--- config.mk ---
export PLATFORM = ihp-sg13g2
export DESIGN_NAME = multicycle_ctrl_exc
export DESIGN_NICKNAME = d
export VERILOG_FILES = /design/src/rtl/multicycle_ctrl_exc.sv
export SDC_FILE = /design/constraint.sdc
export NUM_CORES = 1
export LEC_CHECK = 0
export BUFFER_PORTS_ARGS = -buffer_cell sg13g2_buf_2
export CAP_MARGIN = 20
export CORE_UTILIZATION = 36
export CTS_CLUSTER_SIZE = 4
export DETAILED_ROUTE_END_ITERATION = 6
export PLACE_DENSITY = 0.72
export SLEW_MARGIN = 20
export SYNTH_ARGS = -nofsm -noshare
export SYNTH_HDL_FRONTEND = slang
export SYNTH_SLANG_ARGS = --single-unit
--- constraint.sdc ---
create_clock -name clock -period 1.2 [get_ports clock]
set_clock_uncertainty 0.2 [all_clocks]
set_input_delay 0.06 -clock clock [delete_from_list [all_inputs] [get_ports clock]]
set_output_delay 0.06 -clock clock [all_outputs]
set_load 0.005 [all_outputs]
--- src/rtl/multicycle_ctrl_exc.sv ---
// Multicycle MIPS control unit with parametrised memory wait states and
// precise exceptions (invalid opcode/funct, arithmetic overflow).
module multicycle_ctrl_exc #(
    parameter int unsigned MEM_LAT = 1,
    parameter logic [31:0] OPC_VEC = 32'h0000_0080,
    parameter logic [31:0] OVF_VEC = 32'h0000_0100
) (
    input  logic        clock,
    input  logic        reset,
    input  logic [5:0]  opcode,
    input  logic [5:0]  funct,
    input  logic        zero,
    input  logic        overflow,
    output logic        PCWrite,
    output logic        IorD,
    output logic        wr,
    output logic        IRWrite,
    output logic        AOWR,
    output logic        AWrite,
    output logic        BWrite,
    output logic        RegDst,
    output logic        MemtoReg,
    output logic        RegWrite,
    output logic        ALUSrcA,
    output logic [1:0]  ALUSrcB,
    output logic [2:0]  ALUOp,
    output logic [1:0]  PCSource,
    output logic        EPCWrite,
    output logic        CauseWrite,
    output logic        cause,
    output logic [31:0] exc_vector,
    output logic [3:0]  Estado
);

    typedef enum logic [3:0] {
        ST_RST       = 4'd0,
        ST_FETCH     = 4'd1,
        ST_DECODE    = 4'd2,
        ST_R_EXEC    = 4'd3,
        ST_R_WB      = 4'd4,
        ST_MEM_ADDR  = 4'd5,
        ST_MEM_READ  = 4'd6,
        ST_MEM_WB    = 4'd7,
        ST_MEM_WRITE = 4'd8,
        ST_BRANCH    = 4'd9,
        ST_JUMP      = 4'd10,
        ST_ADDI_EXEC = 4'd11,
        ST_ADDI_WB   = 4'd12,
        ST_EXC       = 4'd13,
        ST_EXC_JUMP  = 4'd14
    } state_t;

    localparam logic [2:0] OP_ADD = 3'd1;
    localparam logic [2:0] OP_SUB = 3'd2;
    localparam logic [2:0] OP_AND = 3'd3;
    localparam logic [2:0] OP_XOR = 3'd6;

    localparam logic [5:0] OPC_RTYPE = 6'h00;
    localparam logic [5:0] OPC_LW    = 6'h23;
    localparam logic [5:0] OPC_SW    = 6'h2B;
    localparam logic [5:0] OPC_BEQ   = 6'h04;
    localparam logic [5:0] OPC_J     = 6'h02;
    localparam logic [5:0] OPC_ADDI  = 6'h08;

    localparam logic [5:0] FN_ADD = 6'h20;
    localparam logic [5:0] FN_SUB = 6'h22;
    localparam logic [5:0] FN_AND = 6'h24;
    localparam logic [5:0] FN_XOR = 6'h26;

    localparam logic [3:0] LAST_WAIT = 4'(MEM_LAT - 1);

    state_t     state;
    logic [3:0] wait_cnt;
    logic       ovf_q;
    logic       cause_q;
    logic       mem_done;
    logic       funct_ok;
    logic       funct_arith;
    logic [2:0] r_alu_op;

    assign mem_done    = (wait_cnt == LAST_WAIT);
    assign funct_ok    = (funct == FN_ADD) || (funct == FN_SUB) ||
                         (funct == FN_AND) || (funct == FN_XOR);
    assign funct_arith = (funct == FN_ADD) || (funct == FN_SUB);

    always_comb begin
        r_alu_op = OP_ADD;
        case (funct)
            FN_SUB:  r_alu_op = OP_SUB;
            FN_AND:  r_alu_op = OP_AND;
            FN_XOR:  r_alu_op = OP_XOR;
            default: r_alu_op = OP_ADD;
        endcase
    end

    // Wait counter drops to 0 on every transition, so it always starts at 0
    // when a wait state (FETCH, MEM_READ, MEM_WRITE) is entered.
    always_ff @(posedge clock or posedge reset) begin
        if (reset) begin
            state    <= ST_RST;
            wait_cnt <= 4'd0;
            ovf_q    <= 1'b0;
            cause_q  <= 1'b0;
        end else begin
            wait_cnt <= 4'd0;
            case (state)
                ST_RST: state <= ST_FETCH;
                ST_FETCH: begin
                    if (mem_done) state <= ST_DECODE;
                    else          wait_cnt <= wait_cnt + 4'd1;
                end
                ST_DECODE: begin
                    if (opcode == OPC_RTYPE && funct_ok)         state <= ST_R_EXEC;
                    else if (opcode == OPC_LW || opcode == OPC_SW) state <= ST_MEM_ADDR;
                    else if (opcode == OPC_BEQ)                  state <= ST_BRANCH;
                    else if (opcode == OPC_J)                    state <= ST_JUMP;
                    else if (opcode == OPC_ADDI)                 state <= ST_ADDI_EXEC;
                    else begin
                        state   <= ST_EXC;
                        cause_q <= 1'b0;
                    end
                end
                ST_R_EXEC: begin
                    ovf_q <= funct_arith ? overflow : 1'b0;
                    state <= ST_R_WB;
                end
                ST_ADDI_EXEC: begin
                    ovf_q <= overflow;
                    state <= ST_ADDI_WB;
                end
                ST_R_WB, ST_ADDI_WB: begin
                    if (ovf_q) begin
                        state   <= ST_EXC;
                        cause_q <= 1'b1;
                    end else begin
                        state <= ST_FETCH;
                    end
                end
                ST_MEM_ADDR: state <= (opcode == OPC_LW) ? ST_MEM_READ : ST_MEM_WRITE;
                ST_MEM_READ: begin
                    if (mem_done) state <= ST_MEM_WB;
                    else          wait_cnt <= wait_cnt + 4'd1;
                end
                ST_MEM_WRITE: begin
                    if (mem_done) state <= ST_FETCH;
                    else          wait_cnt <= wait_cnt + 4'd1;
                end
                ST_MEM_WB, ST_BRANCH, ST_JUMP, ST_EXC_JUMP: state <= ST_FETCH;
                ST_EXC:  state <= ST_EXC_JUMP;
                default: state <= ST_RST;
            endcase
        end
    end

    // Moore decode; only BRANCH looks at an input (zero gates PCWrite).
    always_comb begin
        PCWrite    = 1'b0;
        IorD       = 1'b0;
        wr         = 1'b0;
        IRWrite    = 1'b0;
        AOWR       = 1'b0;
        AWrite     = 1'b0;
        BWrite     = 1'b0;
        RegDst     = 1'b0;
        MemtoReg   = 1'b0;
        RegWrite   = 1'b0;
        ALUSrcA    = 1'b0;
        ALUSrcB    = 2'd0;
        ALUOp      = 3'd0;
        PCSource   = 2'd0;
        EPCWrite   = 1'b0;
        CauseWrite = 1'b0;
        case (state)
            ST_FETCH: begin
                if (mem_done) begin
                    IRWrite = 1'b1;
                    PCWrite = 1'b1;
                    ALUSrcB = 2'd1;
                    ALUOp   = OP_ADD;
                end
            end
            ST_DECODE: begin
                AWrite  = 1'b1;
                BWrite  = 1'b1;
                AOWR    = 1'b1;
                ALUSrcB = 2'd3;
                ALUOp   = OP_ADD;
            end
            ST_R_EXEC: begin
                ALUSrcA = 1'b1;
                ALUOp   = r_alu_op;
            end
            ST_R_WB: begin
                ALUSrcA = 1'b1;
                ALUOp   = r_alu_op;
                if (!ovf_q) begin
                    RegDst   = 1'b1;
                    RegWrite = 1'b1;
                end
            end
            ST_ADDI_EXEC: begin
                ALUSrcA = 1'b1;
                ALUSrcB = 2'd2;
                ALUOp   = OP_ADD;
            end
            ST_ADDI_WB: begin
                ALUSrcA  = 1'b1;
                ALUSrcB  = 2'd2;
                ALUOp    = OP_ADD;
                RegWrite = !ovf_q;
            end
            ST_MEM_ADDR: begin
                ALUSrcA = 1'b1;
                ALUSrcB = 2'd2;
                ALUOp   = OP_ADD;
                AOWR    = 1'b1;
            end
            ST_MEM_READ: IorD = 1'b1;
            ST_MEM_WB: begin
                MemtoReg = 1'b1;
                RegWrite = 1'b1;
            end
            ST_MEM_WRITE: begin
                IorD = 1'b1;
                wr   = 1'b1;
            end
            ST_BRANCH: begin
                ALUSrcA  = 1'b1;
                ALUOp    = OP_SUB;
                PCSource = 2'd1;
                PCWrite  = zero;
            end
            ST_JUMP: begin
                PCSource = 2'd2;
                PCWrite  = 1'b1;
            end
            ST_EXC: begin
                EPCWrite   = 1'b1;
                CauseWrite = 1'b1;
                ALUSrcB    = 2'd1;
                ALUOp      = OP_SUB;
            end
            ST_EXC_JUMP: begin
                PCSource = 2'd3;
                PCWrite  = 1'b1;
            end
            default: ;
        endcase
    end

    assign cause      = cause_q;
    assign exc_vector = cause_q ? OVF_VEC : OPC_VEC;
    assign Estado     = state;

endmodule

After elaboration in Yosys (flattened, before gate mapping)
Index checks and enable logic that the tools add are counted.
- bits in registers: 10
- input port bits: 16
- output and inout bits: 57
- word-level logic and storage cells: 103
- add/sub/neg operators: 1
- equality and inequality tests: 32
- mux-type cells: 42
- reduce and logical (&&, ||, !) cells: 24
- operator list (cell ; count):
    4-bit case mux with 10 select lines ; 1
    6-bit == test, second input constant ; 6
    4-bit 2-to-1 mux ; 9
    4-bit == test, second input constant ; 7
    1-bit 2-to-1 mux ; 20
    2-bit inequality test, second input constant ; 9
    4-bit by 3-bit == test with 1-bit output, second input constant ; 4
    3-bit case mux with 4 select lines ; 1
    2-bit OR reduction ; 6
    3-bit 2-to-1 mux ; 3
    9-bit 2-to-1 mux ; 1
    3-bit case mux with 3 select lines ; 1
    4-bit by 2-bit == test with 1-bit output, second input constant ; 2
    4-bit zero test ; 2
    2-bit case mux with 4 select lines ; 1
    7-bit AND reduction ; 1
    6-bit by 2-bit == test with 1-bit output, second input constant ; 1
    6-bit by 3-bit == test with 1-bit output, second input constant ; 1
    6-bit by 4-bit == test with 1-bit output, second input constant ; 1
    6-bit zero test ; 1
    1-bit case mux with 3 select lines ; 2
    2-bit case mux with 3 select lines ; 1
    3-bit OR reduction ; 2
    6-bit OR reduction ; 1
    10 further kinds ; 15

Logic depth before layout (Yosys ltp)
Gate-level depths: netlist (run 1).
- word-level depth: 7
- depth in mapped cells: 6
- mapped depth without buffers: 5

Worst setup path before layout (run 1)
Ideal clock, no wire load.
- path kind: flip-flop to flip-flop
- start: reg state[1], in the netlist Estado[1]
- end: reg state[1], in the netlist Estado[1]
- library setup time: 0.122 ns
- arrival time: 0.844 ns
- data required time: 0.878 ns
- path slack: 0.034 ns
- stages on the path, launching flop included: 7
- path buffers: 1
- period minus slack after synthesis: 1.166 ns
- cells stage by stage: dfrbpq_1 -> buf_16 -> nor2b_2 -> nand2_2 -> nor4_2 -> a221oi_1 -> nor2_2
- word-level cells in the longest chain between the ends: 3
- elaborated cells on any way between the ends: 22
- those cells by class: eq/ne (17); mux (1); reduce/logical (4)
- RTL lines (what ; line ; text):
    start: declaration ; 72 ; state_t state;
    start signal: assignment ; 139 ; ST_MEM_ADDR: state <= (opcode == OPC_LW) ? ST_MEM_READ : ST_MEM_WRITE;
    4-bit by 3-bit == test with 1-bit output, or another cell as far along ; 106 ; case (state)
    5-bit OR reduction (no line), or another cell as far along ; - ;
    4-bit case mux with 10 select lines or 3-bit AND reduction (tied branches) ; - ;
Parallel ways exist; a longest one is shown, timed or not.
A chain may end at the register's enable or synchronous reset.

Final worst setup path (run 1)
- start: reg state[1], in the netlist Estado[1]
- end: out ALUOp[1]
- word-level cells in the longest chain between the ends: 3
- elaborated cells on any way between the ends: 13
- those cells by class: eq/ne (9); mux (1); reduce/logical (3)
- RTL lines (what ; line ; text):
    4-bit by 2-bit == test with 1-bit output, or another cell as far along ; 173 ; case (state)
    4-bit OR reduction (no line) or 2-bit OR reduction (tied branches) ; - ;
    3-bit case mux with 4 select lines * ; 173 ;
    end: declaration ; 26 ; output logic [2:0] ALUOp,
Every way passes the cells marked *; elsewhere a longest branch is shown, timed or not.

==> results.sh, run 1 <==
export IMPL_status="complete, but fails checks"
export IMPL_violations="setup timing"
export IMPL_groute_usage_overall_pct=6.52
export IMPL_wirelength_metal2_um=3100
export IMPL_tritoncts="done"
export IMPL_layout_drive_gt1_share_pct=39.2
export IMPL_fillCellCount=338
export IMPL_fin_total_pwr_mw=2.35
export IMPL_crit_required_ns=0.94
export IMPL_numCtsBuffers=3
export IMPL_most_common_layout_cells="55 x sg13g2_buf_2, 36 x sg13g2_buf_1, 30 x sg13g2_tielo"
export IMPL_drt_pass1_iter_count=4
export IMPL_power_leakage_nw=175
export IMPL_top_level_pins=73
export IMPL_drv_fanout=0
export IMPL_portBuffers=42
export IMPL_syn_area_sq_mm=0.00212
export IMPL_core_region_area_sq_mm=0.00548
export IMPL_p_per_area_mw_per_mm2=791
export IMPL_route_detailed_drc=0
export IMPL_synth_seq_cells=10
export IMPL_syn_avg_cell_area_sq_um=12.2
export IMPL_dr_wl_metal4_um=182
export IMPL_area_sequential_sq_um=499
export IMPL_cp_max_fo=5
export IMPL_critPathTopFamily="flip-flops"
export IMPL_wl_per_cell_um=22.4
export IMPL_drt_initial_drc_count=104
export IMPL_h_tree_depth=1
export IMPL_synth_warnings=1
export IMPL_finish_cell_count_without_fillers=265
export IMPL_timing_max_cap_violations=0
export IMPL_vias_per_cell=5.14
export IMPL_hold_path_class="primary input to asynchronous set/reset pin"
export IMPL_crit_path_cell_trace="nor2b_2 -> buf_2 -> nand2_2 -> o21ai_1 -> a21o_1 -> buf_2"
export IMPL_finish_utilization_pct=54.1
export IMPL_placement_setup_worst_slack_ns=-0.0664
export IMPL_dp_cells=229
export IMPL_syn2layout_area_growth_pct=40.0
export IMPL_max_slew_margin_rel_pct=90.3
export IMPL_taps=0
export IMPL_place_gp_congestion=0.585
export IMPL_setup_violations_final=8
export IMPL_metal3_wirelength_um=2660
export IMPL_critical_path_slowest_cell="sg13g2_dfrbpq_2"
export IMPL_die_area_sq_mm=0.0125
export IMPL_drtAntennaViolNets=0
export IMPL_worstSetupStartpointType="flip-flop"
export IMPL_critical_path_endpoint_type="primary output"
export IMPL_fp_dieH_um=112
export IMPL_holdWs_ns=0.00276
export IMPL_cts_root_buffer_cell="sg13g2_buf_4"
export IMPL_antenna_found_initial=0
export IMPL_site_row_count=19
export IMPL_n_antenna_cell=0
export IMPL_wl_um=5940
export IMPL_grt_pass1_wl_um=9240
export IMPL_critical_path_top_cell_by_count="sg13g2_buf_2"
export IMPL_hpwlAfterDp_um=4420
export IMPL_critical_path_class="flip-flop to primary output"
export IMPL_leading_cell_type_in_the_layout_fill_and_taps_excluded="sg13g2_buf_2"
export IMPL_finalSetupTns_ns=-0.180
export IMPL_clock_sinks=10
export IMPL_transition_time_at_the_pin_with_the_least_slew_margin_ns=0.243
export IMPL_number_of_pins_exceeding_their_max_slew_limit_in_the_final_report=0
export IMPL_arrival_ns=0.98
export IMPL_final_critical_path_setup_slack_ns=-0.0431
export IMPL_number_of_global_route_vias_before_repair=1476
export IMPL_die_x_um=112
export IMPL_cts_clk_slew_worst_paths_ns=0.04
export IMPL_rsz0062_at_grt="yes"
export IMPL_initial_utilization_pct=38.7
export IMPL_max_frequency_ghz=0.804
export IMPL_synth_seq_area_share_pct=23.1
export IMPL_clockBufferDepth=2
export IMPL_insertion_delay_ns=0.16
export IMPL_worst_r2r_setup_slack_ns=-0.03
export IMPL_multiInputGateArea_sq_mm=0.00122
export IMPL_finish_instance_area_sq_mm=0.00297
export IMPL_dr_total_vias=1363
export IMPL_cpPeakStageDelay_ns=0.23
export IMPL_count_of_buffer_and_inverter_cells_on_the_critical_path=2
export IMPL_synth_cell_types=39
export IMPL_final_nets=283
export IMPL_maximum_number_of_pins_on_one_net_before_global_route_repair=9
export IMPL_fin_crit_sh_pct=104
export IMPL_period_needed_ns=1.24
export IMPL_detailed_place_area_sq_mm=0.00249
export IMPL_max_vdd_ir_drop_uv=8790
export IMPL_grt_remaining_overflow=0
export IMPL_routed_top_layer="Metal4"
export IMPL_timing_hold_violations_final=0
export IMPL_netlist_instances=173
## Yosys cell counts
cell type / count / area share (%)
sg13g2_buf_1: 35 / 12
sg13g2_nand2_1: 19 / 6.5
sg13g2_o21ai_1: 14 / 6.0
sg13g2_nor2_1: 12 / 4.1
sg13g2_dfrbpq_1: 10 / 23
sg13g2_inv_1: 10 / 2.6
sg13g2_and2_1: 8 / 3.4
sg13g2_nor3_1: 6 / 2.6
sg13g2_a22oi_1: 4 / 2.0
sg13g2_nand3_1: 4 / 1.7
sg13g2_a21oi_1: 3 / 1.3
sg13g2_buf_16: 3 / 6.4
sg13g2_nand3b_1: 3 / 1.8
sg13g2_nor2b_1: 3 / 1.3
sg13g2_nor2b_2: 3 / 1.8
sg13g2_nor4_1: 3 / 1.5
sg13g2_nor4_2: 3 / 3.1
sg13g2_a21oi_2: 2 / 1.4
sg13g2_a221oi_1: 2 / 1.4
sg13g2_mux2_1: 2 / 1.7
sg13g2_nand2_2: 2 / 1.0
sg13g2_nand2b_1: 2 / 0.86
sg13g2_nand4_1: 2 / 1.0
sg13g2_nor2_2: 2 / 1.0
sg13g2_xor2_1: 2 / 1.4
sg13g2_a21o_1: 1 / 0.60
sg13g2_and2_2: 1 / 0.51
sg13g2_and3_1: 1 / 0.60
sg13g2_and4_1: 1 / 0.68
sg13g2_buf_8: 1 / 1.1
sg13g2_nand2b_2: 1 / 0.68
sg13g2_nor3_2: 1 / 0.77
sg13g2_or2_1: 1 / 0.43
sg13g2_or2_2: 1 / 0.51
sg13g2_or3_1: 1 / 0.60
sg13g2_or4_1: 1 / 0.68
sg13g2_or4_2: 1 / 0.77
sg13g2_tielo: 1 / 0.34
sg13g2_xnor2_1: 1 / 0.68
## layout make-up
type,count,share of cell area (%)
multi-input cells,113,41.1
flip-flops and latches,10,16.8
inverters,10,2.02
tie cells,30,7.34
repair buffers,99,31.3
clock buffers,3,1.47
## layer usage
layer | track usage [%] | vias to the layer above
Metal4 | 0 | 0
Metal3 | 10.7 | 40
Metal5 | 0 | -
Metal2 | 16.1 | 610
Metal1 | - | 713
## path summary, 6_finish.rpt
kind / depth (start not counted) / startpoint / end
min reg2reg: 1 / wait_cnt[0] / wait_cnt[0]
max reg2reg: 7 / Estado[2] / Estado[2]
min in group clock: 5 / opcode[4] / cause
max: 6 / Estado[1] / ALUOp[1]
min: 2 / reset / Estado[1]
max in group asynchronous: 3 / reset / Estado[2]
## registers in the layout (all words and copies together), names as in the netlist
register / count
cause: 1
Estado: 4
ovf_q: 1
wait_cnt: 4
## power by group
part,total (mW),switching [mW],internal [mW]
logic,1.54,0.732,0.805
clock network,0.153,0.0616,0.0914
registers,0.655,0.0800,0.575
total,2.35,0.874,1.47
## repair_timing
item                                   4_1_cts  5_1_grt
setup endpoints to repair                   18       25
setup buffers                               26        4
endpoints found under the hold margin        2        0
pin swaps                                    9       15
hold buffers                                 3        0
gates resized for setup                     18       24
## logic make-up after synthesis
group	after synthesis	synth area share (%)
AOI/OAI and AO/OA	26	12.7
xor gates and xnor gates	3	2.05
buffers and inverters	49	22.1
DFF	10	23.1
muxes	2	1.71
other	1	0.342
and+or+nand+nor	82	38.0
(Power assumes the default switching activity.)
==> run 2: changes to the inputs <==
--- a/config.mk
+++ b/config.mk
@@ -5,12 +5,12 @@
 export SDC_FILE = /design/constraint.sdc
 export NUM_CORES = 1
 export LEC_CHECK = 0
-export BUFFER_PORTS_ARGS = -buffer_cell sg13g2_buf_2
 export CAP_MARGIN = 20
 export CORE_UTILIZATION = 36
 export CTS_CLUSTER_SIZE = 4
 export DETAILED_ROUTE_END_ITERATION = 6
-export PLACE_DENSITY = 0.72
+export DONT_BUFFER_PORTS = 1
+export PLACE_DENSITY = 0.57
 export SLEW_MARGIN = 20
 export SYNTH_ARGS = -nofsm -noshare
 export SYNTH_HDL_FRONTEND = slang
==> run 2 against run 1 <==
Compared with the run above: the flow finishes with violations (hold timing, setup timing); via count is 12% lower; count of clock-buffer cells in the layout stayed put; worst hold slack worse by 0.023 ns; final cell count is 17% lower; clock power is 5% higher; sequential share of layout area is 2.5 points higher; non-clock buffer count is 44 lower.
==> results.sh, run 2 (synthesized netlist as in run 1, its figures left out) <==
export IMPL_period_needed_ns=1.21
export IMPL_dp_cells=189
export IMPL_power_leakage_nw=190
export IMPL_final_nets=239
export IMPL_critical_path_class="flip-flop to flip-flop"
export IMPL_drt_initial_drc_count=61
export IMPL_transition_time_at_the_pin_with_the_least_slew_margin_ns=0.251
export IMPL_rsz0062_at_grt="yes"
export IMPL_groute_usage_overall_pct=5.70
export IMPL_finish_utilization_pct=47.4
export IMPL_status="complete, but fails checks"
export IMPL_drt_pass1_iter_count=4
export IMPL_wl_per_cell_um=24.7
export IMPL_p_per_area_mw_per_mm2=747
export IMPL_layout_drive_gt1_share_pct=25.3
export IMPL_max_slew_margin_rel_pct=90.0
export IMPL_timing_max_cap_violations=0
export IMPL_insertion_delay_ns=0.16
export IMPL_hold_path_class="primary input to flip-flop"
export IMPL_vias_per_cell=5.41
export IMPL_fillCellCount=354
export IMPL_grt_remaining_overflow=0
export IMPL_site_row_count=19
export IMPL_cts_clk_slew_worst_paths_ns=0.04
export IMPL_taps=0
export IMPL_h_tree_depth=1
export IMPL_numCtsBuffers=3
export IMPL_portBuffers=0
export IMPL_route_detailed_drc=0
export IMPL_clockBufferDepth=2
export IMPL_setup_violations_final=1
export IMPL_finish_instance_area_sq_mm=0.00260
export IMPL_max_vdd_ir_drop_uv=7060
export IMPL_die_area_sq_mm=0.0125
export IMPL_detailed_place_area_sq_mm=0.00211
export IMPL_max_frequency_ghz=0.828
export IMPL_hpwlAfterDp_um=4300
export IMPL_worstSetupStartpointType="flip-flop"
export IMPL_tritoncts="done"
export IMPL_most_common_layout_cells="30 x sg13g2_tielo, 28 x sg13g2_buf_1, 15 x sg13g2_nand2_1"
export IMPL_critical_path_endpoint_type="flip-flop"
export IMPL_cts_root_buffer_cell="sg13g2_buf_4"
export IMPL_leading_cell_type_in_the_layout_fill_and_taps_excluded="sg13g2_tielo"
export IMPL_arrival_ns=1.05
export IMPL_worstHoldPathCells=4
export IMPL_wl_um=5460
export IMPL_number_of_pins_exceeding_their_max_slew_limit_in_the_final_report=0
export IMPL_core_region_area_sq_mm=0.00548
export IMPL_crit_required_ns=1.04
export IMPL_syn2layout_area_growth_pct=22.5
export IMPL_r2r_worst_path_cells=6
export IMPL_final_critical_path_setup_slack_ns=-0.00742
export IMPL_initial_utilization_pct=38.7
export IMPL_timing_hold_violations_final=1
export IMPL_maximum_number_of_pins_on_one_net_before_global_route_repair=9
export IMPL_fp_dieH_um=112
export IMPL_n_antenna_cell=0
export IMPL_place_gp_congestion=0.552
export IMPL_clock_sinks=10
export IMPL_drtAntennaViolNets=0
export IMPL_grt_pass1_wl_um=7920
export IMPL_finish_cell_count_without_fillers=221
export IMPL_fin_crit_sh_pct=101
export IMPL_finalSetupTns_ns=-0.00742
export IMPL_cp_max_fo=5
export IMPL_number_of_global_route_vias_before_repair=1219
export IMPL_holdWs_ns=-0.0203
export IMPL_die_x_um=112
export IMPL_violations="hold timing, setup timing"
export IMPL_dr_total_vias=1195
export IMPL_top_level_pins=73
export IMPL_drv_fanout=0
export IMPL_antenna_found_initial=0
## run 2: power breakdown
| part | internal (mW) | switching (mW) | total [mW] |
|---|---|---|---|
| registers | 0.575 | 0.0916 | 0.667 |
| clock network | 0.0916 | 0.0688 | 0.161 |
| logic | 0.520 | 0.592 | 1.11 |
| total | 1.19 | 0.752 | 1.94 |
## run 2: critical path: stages (launching register included)
cell and delay [ns]:
sg13g2_dfrbpq_2 0.21, sg13g2_buf_2 0.09, sg13g2_nand3b_1 0.16, sg13g2_or4_2 0.24, sg13g2_nand4_1 0.07, sg13g2_nor4_2 0.05
sg13g2_nor2_1 0.06
## run 2: routing by layer
layer | vias up | wire length [um] | share of wire, % | global-route usage, %
Metal1 | 625 | - | - | -
Metal2 | 550 | 2920 | 53 | 14.5
Metal3 | 20 | 2420 | 44 | 9.02
Metal4 | 0 | 124 | 2.3 | 0
Metal5 | - | 0 | 0 | 0
## run 2: layout make-up
type / instances / area, sq um / area share [%]
flip-flops and latches: 10 / 501 / 19.3
repair buffers: 55 / 568 / 21.9
tie cells: 30 / 218 / 8.39
inverters: 10 / 59.9 / 2.31
multi-input cells: 113 / 1210 / 46.5
clock buffers: 3 / 43.5 / 1.68
## run 2: repair_timing
action / 4_1_cts / 5_1_grt
endpoints found under the hold margin: 11 / 3
hold buffers: 10 / 1
setup endpoints to repair: 14 / 18
pin swaps: 2 / 16
gates resized for setup: 9 / 31
setup buffers: 8 / 10
## run 2: final timing paths
check / startpoint / to / slack (ns)
max in group asynchronous: reset / Estado[0] / 0.26
min in group asynchronous: reset / cause / 0.32
setup reg to reg: Estado[1] / Estado[2] / -0.007
setup / recovery: Estado[1] / Estado[2] / -0.007
hold / removal: opcode[1] / cause / -0.02
hold reg to reg: ovf_q / ovf_q / 0.14
## run 2: stage by stage
| step | setup slack [ns] | power, mW | hold slack (ns) |
|---|---|---|---|
| final | -0.00742 | 1.94 | -0.0203 |
| after global routing | -0.0728 | 2.09 | 0.0108 |
| after CTS | 0.00229 | 1.78 | -0.108 |
| after detailed placement | 0.0137 | 1.52 | -0.00345 |
| after global placement | 0.00704 | 1.52 | -0.00124 |
| after floorplan | 0.0343 | 1.44 | -0.0291 |
